File: config.mk
export PLATFORM = asap7
export DESIGN_NAME = id_ex_stage_flat
export DESIGN_NICKNAME = d
export VERILOG_FILES = /design/src/rtl/id_ex_stage_pkg.sv /design/src/rtl/id_ex_stage_if.sv /design/src/rtl/id_ex_stage_alu_decode.sv /design/src/rtl/id_ex_stage.sv /design/src/flat_wrapper.sv
export SDC_FILE = /design/constraint.sdc
export NUM_CORES = 1
export LEC_CHECK = 0
export BUFFER_PORTS_ARGS = -buffer_cell BUFx4_ASAP7_75t_R
export CAP_MARGIN = 5
export CORE_MARGIN = 1
export CORE_UTILIZATION = 51
export CORNER = BC
export CTS_CLUSTER_DIAMETER = 8
export CTS_CLUSTER_SIZE = 30
export DETAILED_ROUTE_END_ITERATION = 8
export GPL_ROUTABILITY_DRIVEN = 0
export PLACE_DENSITY = 0.91
export REMOVE_ABC_BUFFERS = 1
export SYNTH_ARGS = -nofsm -noshare
export SYNTH_HDL_FRONTEND = slang
export SYNTH_SLANG_ARGS = --single-unit
File: constraint.sdc
# times in ps, capacitances in fF
create_clock -name clk -period 340 [get_ports clk]
set_clock_uncertainty 20 [all_clocks]
set_input_delay 17 -clock clk [delete_from_list [all_inputs] [get_ports clk]]
set_output_delay 17 -clock clk [all_outputs]
set_load 1 [all_outputs]
File: src/rtl/id_ex_stage_pkg.sv
// Shared constants and types for the ID/EX pipeline register.
// ALU control codes, opcode/funct values and the decode bundle.
package id_ex_stage_pkg;

    localparam int XLEN_DEF = 32;

    localparam logic [3:0] ALU_AND = 4'b0000;
    localparam logic [3:0] ALU_OR  = 4'b0001;
    localparam logic [3:0] ALU_ADD = 4'b0010;
    localparam logic [3:0] ALU_XOR = 4'b0011;
    localparam logic [3:0] ALU_SUB = 4'b1010;
    localparam logic [3:0] ALU_SLT = 4'b1011;

    localparam logic [5:0] OP_RTYPE = 6'h00;
    localparam logic [5:0] OP_ADDI  = 6'h08;
    localparam logic [5:0] OP_SLTI  = 6'h0A;
    localparam logic [5:0] OP_ANDI  = 6'h0C;
    localparam logic [5:0] OP_ORI   = 6'h0D;
    localparam logic [5:0] OP_XORI  = 6'h0E;
    localparam logic [5:0] OP_LW    = 6'h23;
    localparam logic [5:0] OP_SW    = 6'h2B;

    localparam logic [5:0] FN_ADD = 6'h20;
    localparam logic [5:0] FN_SUB = 6'h22;
    localparam logic [5:0] FN_AND = 6'h24;
    localparam logic [5:0] FN_OR  = 6'h25;
    localparam logic [5:0] FN_XOR = 6'h26;
    localparam logic [5:0] FN_SLT = 6'h2A;

    typedef struct packed {
        logic [3:0] alu_ctrl;
        logic       imm_sel;
        logic       sign_ext;
        logic       wr_en;
        logic       rd_sel;
        logic       illegal;
    } dec_t;

    // A zero destination never counts as a producer.
    function automatic logic fwd_hit(
        input logic       en,
        input logic [4:0] waddr,
        input logic [4:0] src
    );
        return en && (waddr != 5'd0) && (waddr == src);
    endfunction

endpackage

File: src/rtl/id_ex_stage_if.sv
// Decode-to-execute bundle: decode inputs, hazard controls,
// forwarding sources and the registered execute-side outputs.
interface id_ex_stage_if
    import id_ex_stage_pkg::*;
#(
    parameter int XLEN = XLEN_DEF
);
    logic            in_valid;
    logic [5:0]      opcode;
    logic [5:0]      funct;
    logic [XLEN-1:0] rs_data;
    logic [XLEN-1:0] rt_data;
    logic [15:0]     imm;
    logic [4:0]      rs_addr;
    logic [4:0]      rt_addr;
    logic [4:0]      rd_addr;
    logic            stall;
    logic            flush;
    logic            exm_wr_en;
    logic [4:0]      exm_wr_addr;
    logic [XLEN-1:0] exm_result;
    logic            mwb_wr_en;
    logic [4:0]      mwb_wr_addr;
    logic [XLEN-1:0] mwb_result;

    logic            out_valid;
    logic [XLEN-1:0] alu_a;
    logic [XLEN-1:0] alu_b;
    logic [3:0]      alu_ctrl;
    logic            wr_en;
    logic [4:0]      wr_addr;
    logic [XLEN-1:0] store_data;
    logic            illegal;

    modport master (
        output in_valid, opcode, funct, rs_data, rt_data, imm,
        output rs_addr, rt_addr, rd_addr, stall, flush,
        output exm_wr_en, exm_wr_addr, exm_result,
        output mwb_wr_en, mwb_wr_addr, mwb_result,
        input  out_valid, alu_a, alu_b, alu_ctrl,
        input  wr_en, wr_addr, store_data, illegal
    );

    modport slave (
        input  in_valid, opcode, funct, rs_data, rt_data, imm,
        input  rs_addr, rt_addr, rd_addr, stall, flush,
        input  exm_wr_en, exm_wr_addr, exm_result,
        input  mwb_wr_en, mwb_wr_addr, mwb_result,
        output out_valid, alu_a, alu_b, alu_ctrl,
        output wr_en, wr_addr, store_data, illegal
    );

endinterface

File: src/rtl/id_ex_stage_alu_decode.sv
// Combinational opcode/funct decoder feeding the ID/EX register.
// Unknown encodings raise illegal with every control cleared.
module alu_decode
    import id_ex_stage_pkg::*;
(
    input  logic [5:0] opcode_i,
    input  logic [5:0] funct_i,
    output logic [3:0] alu_ctrl_o,
    output logic       imm_sel_o,
    output logic       sign_ext_o,
    output logic       wr_en_o,
    output logic       rd_sel_o,
    output logic       illegal_o
);

    dec_t dec;

    always_comb begin
        dec = '0;
        unique case (1'b1)
            (opcode_i == OP_RTYPE): begin
                dec.rd_sel = 1'b1;
                dec.wr_en  = 1'b1;
                unique case (1'b1)
                    (funct_i == FN_AND): dec.alu_ctrl = ALU_AND;
                    (funct_i == FN_OR):  dec.alu_ctrl = ALU_OR;
                    (funct_i == FN_ADD): dec.alu_ctrl = ALU_ADD;
                    (funct_i == FN_XOR): dec.alu_ctrl = ALU_XOR;
                    (funct_i == FN_SUB): dec.alu_ctrl = ALU_SUB;
                    (funct_i == FN_SLT): dec.alu_ctrl = ALU_SLT;
                    default: dec = '{illegal: 1'b1, default: '0};
                endcase
            end
            (opcode_i == OP_ADDI): begin
                dec.alu_ctrl = ALU_ADD;
                dec.imm_sel  = 1'b1;
                dec.sign_ext = 1'b1;
                dec.wr_en    = 1'b1;
            end
            (opcode_i == OP_ANDI): begin
                dec.alu_ctrl = ALU_AND;
                dec.imm_sel  = 1'b1;
                dec.wr_en    = 1'b1;
            end
            (opcode_i == OP_ORI): begin
                dec.alu_ctrl = ALU_OR;
                dec.imm_sel  = 1'b1;
                dec.wr_en    = 1'b1;
            end
            (opcode_i == OP_XORI): begin
                dec.alu_ctrl = ALU_XOR;
                dec.imm_sel  = 1'b1;
                dec.wr_en    = 1'b1;
            end
            (opcode_i == OP_SLTI): begin
                dec.alu_ctrl = ALU_SLT;
                dec.imm_sel  = 1'b1;
                dec.sign_ext = 1'b1;
                dec.wr_en    = 1'b1;
            end
            (opcode_i == OP_LW): begin
                dec.alu_ctrl = ALU_ADD;
                dec.imm_sel  = 1'b1;
                dec.sign_ext = 1'b1;
                dec.wr_en    = 1'b1;
            end
            (opcode_i == OP_SW): begin
                dec.alu_ctrl = ALU_ADD;
                dec.imm_sel  = 1'b1;
                dec.sign_ext = 1'b1;
            end
            default: dec.illegal = 1'b1;
        endcase
    end

    assign alu_ctrl_o = dec.alu_ctrl;
    assign imm_sel_o  = dec.imm_sel;
    assign sign_ext_o = dec.sign_ext;
    assign wr_en_o    = dec.wr_en;
    assign rd_sel_o   = dec.rd_sel;
    assign illegal_o  = dec.illegal;

endmodule

File: src/rtl/id_ex_stage.sv
// ID/EX pipeline register with decode, optional forwarding and
// stall/flush control. Define ID_EX_FORWARD_EN for bypass muxes.
module id_ex_stage
    import id_ex_stage_pkg::*;
#(
    parameter int XLEN = XLEN_DEF
) (
    input  logic         clk,
    input  logic         rst_n,
    id_ex_stage_if.slave bus
);

    logic [3:0]      dec_ctrl;
    logic            dec_imm_sel;
    logic            dec_sign_ext;
    logic            dec_wr_en;
    logic            dec_rd_sel;
    logic            dec_illegal;

    logic [XLEN-1:0] rs_val;
    logic [XLEN-1:0] rt_val;
    logic [XLEN-1:0] imm_ext;
    logic [4:0]      dst;

    logic            valid_q, valid_d;
    logic            illegal_q, illegal_d;
    logic [3:0]      ctrl_q, ctrl_d;
    logic            wr_en_q, wr_en_d;
    logic [4:0]      wr_addr_q, wr_addr_d;
    logic [XLEN-1:0] alu_a_q, alu_a_d;
    logic [XLEN-1:0] alu_b_q, alu_b_d;
    logic [XLEN-1:0] store_q, store_d;

    alu_decode u_dec (
        .opcode_i   (bus.opcode),
        .funct_i    (bus.funct),
        .alu_ctrl_o (dec_ctrl),
        .imm_sel_o  (dec_imm_sel),
        .sign_ext_o (dec_sign_ext),
        .wr_en_o    (dec_wr_en),
        .rd_sel_o   (dec_rd_sel),
        .illegal_o  (dec_illegal)
    );

`ifdef ID_EX_FORWARD_EN
    // The younger EX/MEM result shadows the older MEM/WB one.
    always_comb begin
        rs_val = bus.rs_data;
        if (fwd_hit(bus.exm_wr_en, bus.exm_wr_addr, bus.rs_addr))
            rs_val = bus.exm_result;
        else if (fwd_hit(bus.mwb_wr_en, bus.mwb_wr_addr, bus.rs_addr))
            rs_val = bus.mwb_result;
    end

    always_comb begin
        rt_val = bus.rt_data;
        if (fwd_hit(bus.exm_wr_en, bus.exm_wr_addr, bus.rt_addr))
            rt_val = bus.exm_result;
        else if (fwd_hit(bus.mwb_wr_en, bus.mwb_wr_addr, bus.rt_addr))
            rt_val = bus.mwb_result;
    end
`else
    logic unused_fwd;

    assign rs_val     = bus.rs_data;
    assign rt_val     = bus.rt_data;
    assign unused_fwd = ^{bus.exm_wr_en, bus.exm_wr_addr, bus.exm_result,
                          bus.mwb_wr_en, bus.mwb_wr_addr, bus.mwb_result,
                          bus.rs_addr};
`endif

    assign imm_ext = dec_sign_ext
                   ? {{(XLEN-16){bus.imm[15]}}, bus.imm}
                   : {{(XLEN-16){1'b0}}, bus.imm};
    assign dst     = dec_rd_sel ? bus.rd_addr : bus.rt_addr;

    always_comb begin
        valid_d   = valid_q;
        illegal_d = illegal_q;
        ctrl_d    = ctrl_q;
        wr_en_d   = wr_en_q;
        wr_addr_d = wr_addr_q;
        alu_a_d   = alu_a_q;
        alu_b_d   = alu_b_q;
        store_d   = store_q;
        if (bus.flush || (!bus.stall && (!bus.in_valid || dec_illegal))) begin
            valid_d   = 1'b0;
            illegal_d = !bus.flush && bus.in_valid && dec_illegal;
            ctrl_d    = '0;
            wr_en_d   = 1'b0;
            wr_addr_d = '0;
            alu_a_d   = '0;
            alu_b_d   = '0;
            store_d   = '0;
        end else if (!bus.stall) begin
            valid_d   = 1'b1;
            illegal_d = 1'b0;
            ctrl_d    = dec_ctrl;
            wr_en_d   = dec_wr_en && (dst != 5'd0);
            wr_addr_d = dst;
            alu_a_d   = rs_val;
            alu_b_d   = dec_imm_sel ? imm_ext : rt_val;
            store_d   = rt_val;
        end
    end

    always_ff @(posedge clk or negedge rst_n) begin
        if (!rst_n) begin
            valid_q   <= 1'b0;
            illegal_q <= 1'b0;
            ctrl_q    <= '0;
            wr_en_q   <= 1'b0;
            wr_addr_q <= '0;
            alu_a_q   <= '0;
            alu_b_q   <= '0;
            store_q   <= '0;
        end else begin
            valid_q   <= valid_d;
            illegal_q <= illegal_d;
            ctrl_q    <= ctrl_d;
            wr_en_q   <= wr_en_d;
            wr_addr_q <= wr_addr_d;
            alu_a_q   <= alu_a_d;
            alu_b_q   <= alu_b_d;
            store_q   <= store_d;
        end
    end

    assign bus.out_valid  = valid_q;
    assign bus.illegal    = illegal_q;
    assign bus.alu_ctrl   = ctrl_q;
    assign bus.wr_en      = wr_en_q;
    assign bus.wr_addr    = wr_addr_q;
    assign bus.alu_a      = alu_a_q;
    assign bus.alu_b      = alu_b_q;
    assign bus.store_data = store_q;

endmodule

File: src/flat_wrapper.sv
// flat-port wrapper written by rule: the top's interface ports become plain ports
module id_ex_stage_flat import id_ex_stage_pkg::*;
#(
    parameter int XLEN = XLEN_DEF
)
  (clk, rst_n, bus_in_valid, bus_opcode, bus_funct, bus_rs_data, bus_rt_data, bus_imm, bus_rs_addr, bus_rt_addr, bus_rd_addr, bus_stall, bus_flush, bus_exm_wr_en, bus_exm_wr_addr, bus_exm_result, bus_mwb_wr_en, bus_mwb_wr_addr, bus_mwb_result, bus_out_valid, bus_alu_a, bus_alu_b, bus_alu_ctrl, bus_wr_en, bus_wr_addr, bus_store_data, bus_illegal);
  id_ex_stage_if #(.XLEN(XLEN)) bus_i ();
  input  logic clk;
  input  logic rst_n;
  input wire logic [$bits(bus_i.in_valid)-1:0] bus_in_valid;
  input wire logic [$bits(bus_i.opcode)-1:0] bus_opcode;
  input wire logic [$bits(bus_i.funct)-1:0] bus_funct;
  input wire logic [$bits(bus_i.rs_data)-1:0] bus_rs_data;
  input wire logic [$bits(bus_i.rt_data)-1:0] bus_rt_data;
  input wire logic [$bits(bus_i.imm)-1:0] bus_imm;
  input wire logic [$bits(bus_i.rs_addr)-1:0] bus_rs_addr;
  input wire logic [$bits(bus_i.rt_addr)-1:0] bus_rt_addr;
  input wire logic [$bits(bus_i.rd_addr)-1:0] bus_rd_addr;
  input wire logic [$bits(bus_i.stall)-1:0] bus_stall;
  input wire logic [$bits(bus_i.flush)-1:0] bus_flush;
  input wire logic [$bits(bus_i.exm_wr_en)-1:0] bus_exm_wr_en;
  input wire logic [$bits(bus_i.exm_wr_addr)-1:0] bus_exm_wr_addr;
  input wire logic [$bits(bus_i.exm_result)-1:0] bus_exm_result;
  input wire logic [$bits(bus_i.mwb_wr_en)-1:0] bus_mwb_wr_en;
  input wire logic [$bits(bus_i.mwb_wr_addr)-1:0] bus_mwb_wr_addr;
  input wire logic [$bits(bus_i.mwb_result)-1:0] bus_mwb_result;
  output wire logic [$bits(bus_i.out_valid)-1:0] bus_out_valid;
  output wire logic [$bits(bus_i.alu_a)-1:0] bus_alu_a;
  output wire logic [$bits(bus_i.alu_b)-1:0] bus_alu_b;
  output wire logic [$bits(bus_i.alu_ctrl)-1:0] bus_alu_ctrl;
  output wire logic [$bits(bus_i.wr_en)-1:0] bus_wr_en;
  output wire logic [$bits(bus_i.wr_addr)-1:0] bus_wr_addr;
  output wire logic [$bits(bus_i.store_data)-1:0] bus_store_data;
  output wire logic [$bits(bus_i.illegal)-1:0] bus_illegal;
  assign bus_i.in_valid = bus_in_valid;
  assign bus_i.opcode = bus_opcode;
  assign bus_i.funct = bus_funct;
  assign bus_i.rs_data = bus_rs_data;
  assign bus_i.rt_data = bus_rt_data;
  assign bus_i.imm = bus_imm;
  assign bus_i.rs_addr = bus_rs_addr;
  assign bus_i.rt_addr = bus_rt_addr;
  assign bus_i.rd_addr = bus_rd_addr;
  assign bus_i.stall = bus_stall;
  assign bus_i.flush = bus_flush;
  assign bus_i.exm_wr_en = bus_exm_wr_en;
  assign bus_i.exm_wr_addr = bus_exm_wr_addr;
  assign bus_i.exm_result = bus_exm_result;
  assign bus_i.mwb_wr_en = bus_mwb_wr_en;
  assign bus_i.mwb_wr_addr = bus_mwb_wr_addr;
  assign bus_i.mwb_result = bus_mwb_result;
  assign bus_out_valid = bus_i.out_valid;
  assign bus_alu_a = bus_i.alu_a;
  assign bus_alu_b = bus_i.alu_b;
  assign bus_alu_ctrl = bus_i.alu_ctrl;
  assign bus_wr_en = bus_i.wr_en;
  assign bus_wr_addr = bus_i.wr_addr;
  assign bus_store_data = bus_i.store_data;
  assign bus_illegal = bus_i.illegal;
  id_ex_stage #(.XLEN(XLEN)) u_core (.clk(clk), .rst_n(rst_n), .bus(bus_i));
endmodule
======== Yosys cells after proc, flatten, opt, wreduce, memory -nomap -nowiden ========
Cells that the tools add are included.
word-level totals
  output and inout bits ................... 108
  word-level logic and storage cells ...... 64
  register bits ........................... 108
  input port bits ......................... 188
operators by class
  eq/ne operators ......................... 14
  reductions and logical operators ........ 16
  muxes and demuxes ....................... 26
operator list
  operator                                                                 count
  32-bit two-way mux                                                       8
  6-bit == test, second input constant                                     8
  6-bit by 4-bit == test with 1-bit output, second input constant          5
  5-bit case mux with 6 select lines                                       1
  4-bit case mux with 5 select lines                                       1
  5-bit two-way mux                                                        3
  6-bit OR reduction                                                       2
  4-bit two-way mux                                                        2
  1-bit two-way mux                                                        7
  7-bit OR reduction                                                       1
  6-bit zero test                                                          1
  1-bit case mux with 2 select lines                                       3
  5-bit nonzero test                                                       1
  1-bit logical AND                                                        4
  4-bit OR reduction                                                       1
  1-bit zero test                                                          3
  3-bit two-way mux                                                        1
  3-bit OR reduction                                                       1
  1-bit logical OR                                                         2
  2-bit by 1-bit inequality test with 1-bit output, second input constant  1

======== Longest topological paths before layout ========
Gate-level depths: netlist (run 1).
  depth after elaboration ................. 9
  depth in mapped cells ................... 9
  depth with buffers taken out ............ 6

======== Cells and area by module ========
A second synthesis (run 1) with hierarchy kept.
second synthesis, totals
  cells, all modules ...................... 480
  area total of the unflattened synthesis .. 72.390 sq um
by module, submodules not included
  module       cells an instance  area each (sq um)  sequential area each (sq um)  instances
  id_ex_stage  436                68.307             40.941                        1
  alu_decode   44                 4.082              0.000                         1

======== Least setup slack after synthesis (run 1) ========
OpenSTA, ideal clock, no wires.
  path type ............................... in2reg
  start ................................... input port bus_opcode[1]
  end ..................................... register u_core.alu_b_q[22], in the netlist u_core.bus.alu_b[22]
  path buffers ............................ 3
  data required time ...................... 305.2 ps
  slack ................................... 126.3 ps
  arrival time ............................ 178.9 ps
  stages on the path ...................... 8
  setup time .............................. 14.8 ps
  cells stage by stage .................... BUFx6f > OR4x1 > OR5x1 > BUFx6f > OAI22x1 > AND3x4 > BUFx6f > AO221x2
on the way
  longest elaborated chain between the ends .. 7
  elaborated cells between the ends (all ways) .. 22
  those cells by class .................... eq/ne (8); mux (7); reduce/logical (7)
ends and longest elaborated chain
  what                                                                                    line                                   source
  start: declaration                                                                      flat_wrapper.sv:11                     input wire logic [$bits(bus_i.opcode)-1:0] bus_opcode;
  6-bit by 4-bit == test with 1-bit output, or another cell as far along                  id_ex_stage_alu_decode.sv:34           (opcode_i == OP_ADDI): begin
  4-bit OR reduction (no source line) or 7-bit OR reduction (tied branches)               --
  1-bit case mux with 2 select lines                                                      id_ex_stage_alu_decode.sv:20           unique case (1'b1)
  32-bit two-way mux or 1-bit logical OR (tied branches)                                  id_ex_stage.sv:73, id_ex_stage.sv:86
  32-bit two-way mux or 1-bit logical AND (tied branches)                                 id_ex_stage.sv:102, id_ex_stage.sv:86
  32-bit two-way mux or 1-bit logical OR (tied branches)                                  id_ex_stage.sv:95, id_ex_stage.sv:86
  32-bit two-way mux or 2-bit by 1-bit inequality test with 1-bit output (tied branches)  --
  end signal: assignment                                                                  id_ex_stage.sv:124                     alu_b_q <= alu_b_d;
  end: declaration                                                                        id_ex_stage.sv:31                      logic [XLEN-1:0] alu_b_q, alu_b_d;
Several ways; a longest one is shown, not always the timed one. The select of a mux whose other input is x is not followed.
A chain may end at the register's enable or synchronous reset.

======== Final worst setup path (run 1) ========
  start ................................... input port bus_opcode[3]
  end ..................................... register u_core.alu_a_q[13], in the netlist u_core.bus.alu_a[13]
on the way
  longest elaborated chain between the ends .. 7
  elaborated cells between the ends (all ways) .. 15
  those cells by class .................... eq/ne (8); mux (2); reduce/logical (5)
ends and longest elaborated chain
  what                                                                                                     line                          source
  6-bit by 4-bit == test with 1-bit output, or another cell as far along                                   id_ex_stage_alu_decode.sv:34
  7-bit OR reduction (no source line)                                                                      --
  1-bit case mux with 2 select lines *                                                                     id_ex_stage_alu_decode.sv:20
  1-bit logical OR *                                                                                       id_ex_stage.sv:86             if (bus.flush || (!bus.stall && (!bus.in_valid || dec_illegal))) begin
  1-bit logical AND *                                                                                      id_ex_stage.sv:86
  1-bit logical OR *                                                                                       id_ex_stage.sv:86
  2-bit by 1-bit inequality test with 1-bit output (no source line) or 32-bit two-way mux (tied branches)  --
  end signal: assignment                                                                                   id_ex_stage.sv:123            alu_a_q <= alu_a_d;
  end: declaration                                                                                         id_ex_stage.sv:30             logic [XLEN-1:0] alu_a_q, alu_a_d;
Mark *: on every way between the ends. The rest lies on a longest branch, timed or not.

==> summary.txt, run 1 <==
Nets@finish - 1,272
Total grt overflow - 0
Finished Layout Cells - 1,175
Final worst setup slack - 96.31 ps
Detailed placement HPWL - 1349 um
Die ar. - 192.2 um2
Sw Share - 33.76%
Worst min path class - input pin to flop
Rel. slew slack - 32.29%
Startpoint types - input pin
Part of the power in registers - 33.6%
IO Pins - 296
Status - completed
Seq cells post-synth - 107
Combinational group share of total power - 26.2%
# hold bufs at CTS - 171
Internal - 517.2 uW
Post-cts resize count - 0
Total clock buffers created by CTS - 9
Max_cap viols - 0
Syn_area_per_cell - 0.1547 um2
Max Root-Sink Buffers - 2
Warnings from Yosys - 1
Port bufs - 213
Detail Route Antenna Nets - 0
Count of cell types in the netlist - 28
Gate Count Post-Synth - 464
Crit-path max FO - 34
Psw - 263.6 uW
Synth-to-layout area growth - 71.44%
CTS root buffer - BUFx4
Largest net degree at the start of global routing - 108
Yosys top cell area share - 56.51%
Row Count - 43
Worst skew pair latency - 51 ps
Clock Sinks - 107
Required @ worst endpoint - 356 ps
Critical path type - input pin to flop
Total GRT Usage - 14.44%
Worst vdd ir - 3.704 mV
First-pass GRT wire length - 3557 um
Initial core utilization - 52.28%
Setup violators final - 0
Worst setup EP type - flop
Setup TNS - 0 ps
Post-layout minimum cycle time - 243.7 ps
Hold Startpoint - bus_rt_data[4]
DP Cell Count - 833
FFs w/ async S/R, synth - 100.0%
Final WL - 2880 um
Seq/Total Area, Yosys - 56.51%
Number of diodes - 0
RSZ-0062 raised after global routing - no
Worst-Margin Slew - 216.7 ps
Synth Flop Type - DFFASRHQNx1
Pwr dens - 6346 nW/um2
CTS tree - built
Fin crit share - 71.67%
Die W - 13.86 um
Via count - 8,364
Setup crit start - bus_opcode[3]
Vias/cell - 7.118
Routed len/inst - 2.451 um
Chip height - 13.86 um
Share of layout cells above drive strength 1 - 56.84%
Count leader, synth - INVx1
Total iterations of the first detailed-routing run - 4
Hold slack - 0.2954 ps
Synth area leader - DFFASRHQNx1
Clock power frac - 40.2%
Max frequency - 4.104 GHz
Hold Fails Final Rpt - 0
Core Footprint - 137.3 um2
Final slew viol count - 0
Worst-path clk slew - 26 ps
Post-synthesis cell area - 71.78 um2
Layout Utilization - 89.63%
Leak - 0.06548 uW
1st-iter DRT viols - 275
WP data arrival - 260 ps
H-tree depth - 3
Placement Setup Slack - 86.07 ps
Top post-synthesis cells by area - DFFASRHQNx1 57%, AO32x1 13%, INVx1 7.2%
Post-CTS setup buffers - 0
R2r startpoint - u_core.bus.store_data[2]
Commonest cells post-synth - 118 x INVx1, 107 x DFFASRHQNx1, 78 x AO32x1, 28 x OA21x2, 27 x BUFx2
Post-route DRC - 0
Vias in the first global route - 6,653
## cell type report
| class | instances | area, um2 |
|---|---|---|
| repair buffers | 544 | 45.94 |
| flip-flops and latches | 107 | 40.56 |
| multi-input cells | 196 | 22.07 |
| fillers | 372 | 14.24 |
| inverters | 118 | 5.161 |
| tie cells | 108 | 4.724 |
| well taps | 86 | 2.508 |
| clock buffers | 13 | 1.793 |
| clock inverters | 3 | 0.2916 |
## registers in the layout, summed over array words and instances (netlist names)
name,flops
u_core.bus.alu_ctrl,3
u_core.bus.out_valid,1
u_core.bus.illegal,1
u_core.bus.store_data,32
u_core.bus.wr_en,1
u_core.bus.alu_a,32
u_core.bus.alu_b,32
u_core.bus.wr_addr,5
## power by group through the flow
stage               clock network, uW  logic (uW)  registers, uW
floorplan                           0        53.0            271
global placement                    0         127            271
detailed placement                  0         128            271
CTS                               305         160            262
global route                      322         210            263
finish                            314         204            263
## path summary, 6_finish.rpt
kind	to	slack [ps]	depth (start not counted)
worst max-delay path	u_core.bus.alu_a[13]	96	8
max in group asynchronous	u_core.bus.alu_a[22]	229	5
worst min register to register	u_core.bus.out_valid	31	2
worst max register to register	u_core.bus.store_data[2]	217	3
min in group asynchronous	u_core.bus.alu_a[27]	7	4
worst min-delay path	u_core.bus.store_data[4]	0.3	5
## cell families after synthesis
family | after synthesis | share of synthesized area (%)
adders and majority gates | 1 | 0.1828
DFF | 107 | 56.51
AOI/OAI and AO/OA | 164 | 26.24
other | 2 | 0.1219
buffers and inverters | 159 | 12.61
and+or+nand+nor | 30 | 4.103
xor gates and xnor gates | 1 | 0.2234
## worst max-delay path, cell delays in order
cell	delay, ps
BUFx2	11
BUFx4	21
OR4x1	29
OR5x1	57
OAI22x1	32
BUFx3	36
AO32x2	26
BUFx2	14
## placed cells by master, fill, tap and decap left out, drive strengths merged
cell / Yosys / routed
TIELO: 1 / 1
OAI22: 2 / 2
OAI21: 2 / 2
NAND2: 3 / 3
NOR2: 6 / 6
OR4: 4 / 4
OR5: 3 / 3
DFFASRHQN: 107 / 107
AO221: 15 / 15
OA21: 28 / 28
AO32: 91 / 91
MAJ: 1 / 1
OR3: 5 / 5
XNOR2: 1 / 1
AO21: 24 / 24
AND2: 3 / 3
AND3: 5 / 5
OA211: 2 / 2
BUF: 41 / 557
OR2: 1 / 1
TIEHI: 1 / 107
INV: 118 / 121
## layer usage
layer / GRT usage (%) / up-vias / wire [um]
M7: 0 / - / 0
M6: 0 / 0 / 1
M5: 4.880 / 2 / 170
M4: 6.689 / 205 / 526
M3: 29.37 / 1205 / 1465
M2: 30.32 / 4178 / 716
M1: - / 2774 / -
## per-stage QoR
| stage | cell area (um2) | power [uW] |
|---|---|---|
| 2_1_floorplan | 72.52 | 324.2 |
| 3_3_place_gp | 97.20 | 397.9 |
| 3_5_place_dp | 97.20 | 399.7 |
| 4_1_cts | 111.8 | 727.1 |
| 5_1_grt | 123.1 | 793.8 |
| 6_report | 123.1 | 780.9 |
Power figures use the tool's default switching activity.
==> inputs of run 2 (changes only) <==
--- a/config.mk
+++ b/config.mk
@@ -8,13 +8,13 @@
 export BUFFER_PORTS_ARGS = -buffer_cell BUFx4_ASAP7_75t_R
 export CAP_MARGIN = 5
 export CORE_MARGIN = 1
-export CORE_UTILIZATION = 51
+export CORE_UTILIZATION = 47
 export CORNER = BC
 export CTS_CLUSTER_DIAMETER = 8
 export CTS_CLUSTER_SIZE = 30
 export DETAILED_ROUTE_END_ITERATION = 8
 export GPL_ROUTABILITY_DRIVEN = 0
-export PLACE_DENSITY = 0.91
+export PLACE_DENSITY = 0.85
 export REMOVE_ABC_BUFFERS = 1
 export SYNTH_ARGS = -nofsm -noshare
 export SYNTH_HDL_FRONTEND = slang
==> constraint.sdc (replaced) <==
# times in ps, capacitances in fF
create_clock -name clk -period 230 [get_ports clk]
set_clock_uncertainty 20 [all_clocks]
set_input_delay 11.5 -clock clk [delete_from_list [all_inputs] [get_ports clk]]
set_output_delay 11.5 -clock clk [all_outputs]
set_load 1 [all_outputs]
==> summary.txt, run 2 (synthesis results as in run 1) <==
Post-cts resize count - 0
Worst vdd ir - 4.491 mV
Area of the multi-input gates - 22.07 um2
Reg2reg path depth - 3
Detailed placement HPWL - 1411 um
Worst-path clk slew - 22 ps
Max frequency - 4.816 GHz
Synth-to-layout area growth - 78.19%
Final slew viol count - 0
First-pass GRT wire length - 3418 um
Detail Route Antenna Nets - 0
Hold path depth - 4
Hold Fails Final Rpt - 0
H-tree depth - 3
Worst-Margin Slew - 209.2 ps
Number of diodes - 0
Fill cell count - 488
Worst min path class - input pin to flop
Total GRT Usage - 12.85%
Crit-path max FO - 7
Die ar. - 206.1 um2
Routed len/inst - 2.298 um
Die W - 14.36 um
Leak - 0.06877 uW
CTS tree - built
Pwr dens - 8751 nW/um2
Hold slack - 1.303 ps
Total grt overflow - 0
Area post-placement - 98.72 um2
1st-iter DRT viols - 225
Commonest non-fill, non-tap cell in the layout - BUFx2
Core Footprint - 149.6 um2
Seq. cell area - 40.56 um2
IO Pins - 296
Worst setup EP type - flop
# hold bufs at CTS - 176
Final WL - 2856 um
Critical path type - input pin to flop
Worst path cell trace - BUFx2, BUFx4, OR4x1, OR5x1, BUFx3, NOR2x1, AO21x1, BUFx2, AO32x1, BUFx2
Chip height - 14.36 um
Startpoint types - input pin
Post-layout minimum cycle time - 207.6 ps
Post-CTS setup buffers - 0
Largest net degree at the start of global routing - 57
Required @ worst endpoint - 246 ps
Nets@finish - 1,336
Largest stage delay, worst path - 39 ps
Share of layout cells above drive strength 1 - 59.24%
Status - completed
Initial core utilization - 47.98%
Total clock buffers created by CTS - 9
Vias/cell - 6.788
Reg2reg setup slack - 106 ps
Worst skew pair latency - 49 ps
Worst R2R End - u_core.bus.store_data[14]
Vias in the first global route - 6,737
Hold Startpoint - bus_rt_addr[3]
Fin area - 127.9 um2
Total iterations of the first detailed-routing run - 4
Rel. slew slack - 34.61%
CP most frequent cell - BUFx2
Hold path endpoint - u_core.bus.wr_en
WP data arrival - 224 ps
Max_cap viols - 0
Post-route DRC - 0
RSZ-0062 raised after global routing - no
Total power - 1119 uW
Row Count - 45
Most frequent cells in the layout - 377 x BUFx2, 222 x BUFx4, 118 x INVx1, 107 x DFFASRHQNx1, 107 x TIEHIx1
Max Root-Sink Buffers - 2
Clock Sinks - 107
Crit-path slowest cell - OR5x1
Port bufs - 213
Setup violators final - 0
Fin crit share - 90.27%
R2r startpoint - u_core.bus.store_data[14]
CTS root buffer - BUFx4
Via count - 8,437
==> run 2: cell types whose count changed in the layout (fill, tap and decap cells not counted), sizes merged <==
cell  change
BUF      +64
==> run 2: area by class of cell <==
cell class	instances	area share (%)
Tap cell	90	2.052
Clock buffer	13	1.186
Sequential cell	107	31.71
Clock inverter	3	0.1938
Multi-Input combinational cell	196	17.26
Timing Repair Buffer	608	39.87
Tie cell	108	3.694
Inverter	118	4.036
==> run 2: worst max-delay path by stage <==
| stage | from | to | slack, ps | cells after the start |
|---|---|---|---|---|
| 6_report | bus_opcode[3] | u_core.bus.wr_addr[0] | 22 | 10 |
| 5_1_grt | bus_opcode[3] | u_core.bus.alu_ctrl[1] | 23 | 11 |
| 4_1_cts | bus_opcode[3] | u_core.bus.store_data[28] | 59 | 7 |
| 3_5_place_dp | bus_opcode[3] | u_core.bus.alu_b[28] | 14 | 6 |
| 3_3_place_gp | bus_opcode[3] | u_core.bus.alu_b[25] | 16 | 6 |
| 2_1_floorplan | bus_opcode[3] | u_core.bus.alu_b[22] | -65 | 5 |
==> run 2: per-stage QoR <==
stage	setup TNS (ps)	utilization [%]	std cells	worst slack, ps
2_1_floorplan	-4539	-	529	-65.36
3_3_place_gp	0	65.99	851	16.12
3_5_place_dp	0	65.99	851	14.30
4_1_cts	0	75.75	1043	59.28
5_1_grt	0	85.50	1243	22.84
6_report	0	85.50	1243	22.37
==> run 2: layer usage <==
metal,wire length (um),vias to the layer above,global-route usage [%]
M1,-,2902,-
M2,697,4298,25.80
M3,1534,1060,26.75
M4,455,177,5.596
M5,169,0,4.800
M6,0,0,0
M7,0,-,0
==> run 2: critical path: cells and delay by family <==
family                 cells  cell delay (ps)
and+or+nand+nor            3               88
buffers and inverters      5               83
AOI/OAI and AO/OA          2               38
==> run 2: power by group <==
part           internal [uW]  switching [uW]
Clock                    166             238
Combinational            186             141
Sequential               386            1.87
==> inputs of run 3 (changes only) <==
--- a/config.mk
+++ b/config.mk
@@ -7,14 +7,16 @@
 export LEC_CHECK = 0
 export BUFFER_PORTS_ARGS = -buffer_cell BUFx4_ASAP7_75t_R
 export CAP_MARGIN = 5
+export CELL_PAD_IN_SITES_DETAIL_PLACEMENT = 1
+export CELL_PAD_IN_SITES_GLOBAL_PLACEMENT = 2
 export CORE_MARGIN = 1
-export CORE_UTILIZATION = 47
+export CORE_UTILIZATION = 29
 export CORNER = BC
 export CTS_CLUSTER_DIAMETER = 8
 export CTS_CLUSTER_SIZE = 30
 export DETAILED_ROUTE_END_ITERATION = 8
 export GPL_ROUTABILITY_DRIVEN = 0
-export PLACE_DENSITY = 0.85
+export PLACE_DENSITY = 0.86
 export REMOVE_ABC_BUFFERS = 1
 export SYNTH_ARGS = -nofsm -noshare
 export SYNTH_HDL_FRONTEND = slang
==> summary.txt, run 3 (synthesis results as in run 1) <==
Post-route DRC - 0
Post-layout minimum cycle time - 202.7 ps
Pwr dens - 8647 nW/um2
Die ar. - 314.4 um2
Initial core utilization - 29.78%
R2r startpoint - u_core.bus.alu_a[30]
Hold slack - 1.957 ps
Total iterations of the first detailed-routing run - 4
Leak - 0.06909 uW
Die W - 17.73 um
Max_cap viols - 0
Worst-path clk slew - 26 ps
Row Count - 57
1st-iter DRT viols - 208
H-tree depth - 3
Final slew viol count - 0
CTS tree - built
RSZ-0062 raised after global routing - no
Commonest non-fill, non-tap cell in the layout - BUFx2
Final worst setup slack - 27.26 ps
Vias/cell - 6.236
Worst skew pair latency - 53 ps
Status - completed
Total GRT Usage - 8.844%
IO Pins - 296
Max frequency - 4.932 GHz
Via count - 7,926
Clock Sinks - 107
Sw Share - 37.75%
Part of the power in registers - 34.6%
Vias in the first global route - 6,830
Worst vdd ir - 3.558 mV
Fill cell count - 1,758
Psw - 423.6 uW
Worst-Margin Slew - 184.1 ps
Fin crit share - 88.15%
Total clock buffers created by CTS - 9
Synth-to-layout area growth - 80.76%
Hold Startpoint - bus_rt_addr[0]
Combinational group share of total power - 28.9%
Total grt overflow - 0
Reg2reg setup slack - 108 ps
Worst setup EP type - flop
Detail Route Antenna Nets - 0
Detailed placement HPWL - 1499 um
Final WL - 2853 um
Clock power frac - 36.5%
Setup crit start - bus_opcode[3]
Crit-path max FO - 30
DP Cell Count - 877
CTS root buffer - BUFx4
Nets@finish - 1,340
WL M4 - 259 um
DRT M2 WL - 903 um
Startpoint types - input pin
Most frequent cells in the layout - 378 x BUFx2, 222 x BUFx4, 118 x INVx1, 107 x DFFASRHQNx1, 107 x TIEHIx1
Chip height - 17.73 um
Critical path type - input pin to flop
Worst min path class - input pin to flop
Internal - 698.3 uW
Max Root-Sink Buffers - 2
M3 wire len - 1562 um
Routed len/inst - 2.245 um
Rel. slew slack - 42.46%
First-pass GRT wire length - 3598 um
Port bufs - 213
Share of layout cells above drive strength 1 - 59.38%
Setup violators final - 0
WP data arrival - 223 ps
Number of diodes - 0
Finished Layout Cells - 1,271
Placement Setup Slack - 1.756 ps
Required @ worst endpoint - 250 ps
Hold Fails Final Rpt - 0
Core Footprint - 241.0 um2
Largest net degree at the start of global routing - 49
[run 3: final timing paths]
check                                             end  cells after the start
max in group asynchronous         u_core.bus.alu_b[4]                      5
min in group asynchronous         u_core.bus.alu_b[5]                      6
worst max-delay path              u_core.bus.alu_a[5]                      8
worst min-delay path            u_core.bus.wr_addr[0]                      6
worst min register to register   u_core.bus.out_valid                      2
worst max register to register   u_core.bus.alu_a[30]                      3
[run 3: critical path, stage by stage]
cell	delay [ps]
BUFx2	11
BUFx4	19
OR4x1	27
OR5x1	39
OAI22x1	27
BUFx3	34
AO32x2	26
BUFx2	14
[run 3: power groups by stage]
stage	combinational [uW]	sequential (uW)	clock, uW
finish	324	388	410
global route	337	388	430
CTS	251	388	410
detailed placement	201	401	0
global placement	200	401	0
floorplan	78.3	401	0
[run 3: per-layer routing]
| metal | GRT usage, % | share of wire (%) | up-vias |
|---|---|---|---|
| M1 | - | - | 2910 |
| M4 | 3.285 | 9.1 | 141 |
| M5 | 3.128 | 4.5 | 0 |
| M6 | 0 | 0 | 0 |
| M3 | 18.49 | 55 | 597 |
| M7 | 0 | 0 | - |
| M2 | 18.27 | 32 | 4278 |
[run 3: what timing repair did]
action                     4_1_cts  5_1_grt
resized for setup                0        0
setup endpoints to repair        0        0
hold endpoints to repair       192       94
hold buffers                   179      199
setup buffers                    0        0
[run 3: through the flow]
step | setup TNS (ps) | total power, uW | utilization (%) | cell area [um2]
after floorplan | -4539 | 479.2 | - | 72.52
after global placement | 0 | 601.3 | 41.35 | 99.65
after detailed placement | 0 | 602.0 | 41.35 | 99.65
after CTS | 0 | 1049 | 47.82 | 115.2
after global routing | 0 | 1155 | 53.84 | 129.7
final | 0 | 1122 | 53.84 | 129.7
[run 3: layout make-up]
class	instances	area [um2]	area share [%]
flip-flops and latches	107	40.56	31.26
repair buffers	612	51.37	39.59
clock inverters	7	1.618	1.247
well taps	114	3.324	2.562
multi-input cells	196	22.07	17.01
inverters	118	5.161	3.978
clock buffers	9	0.9185	0.7079
tie cells	108	4.724	3.641
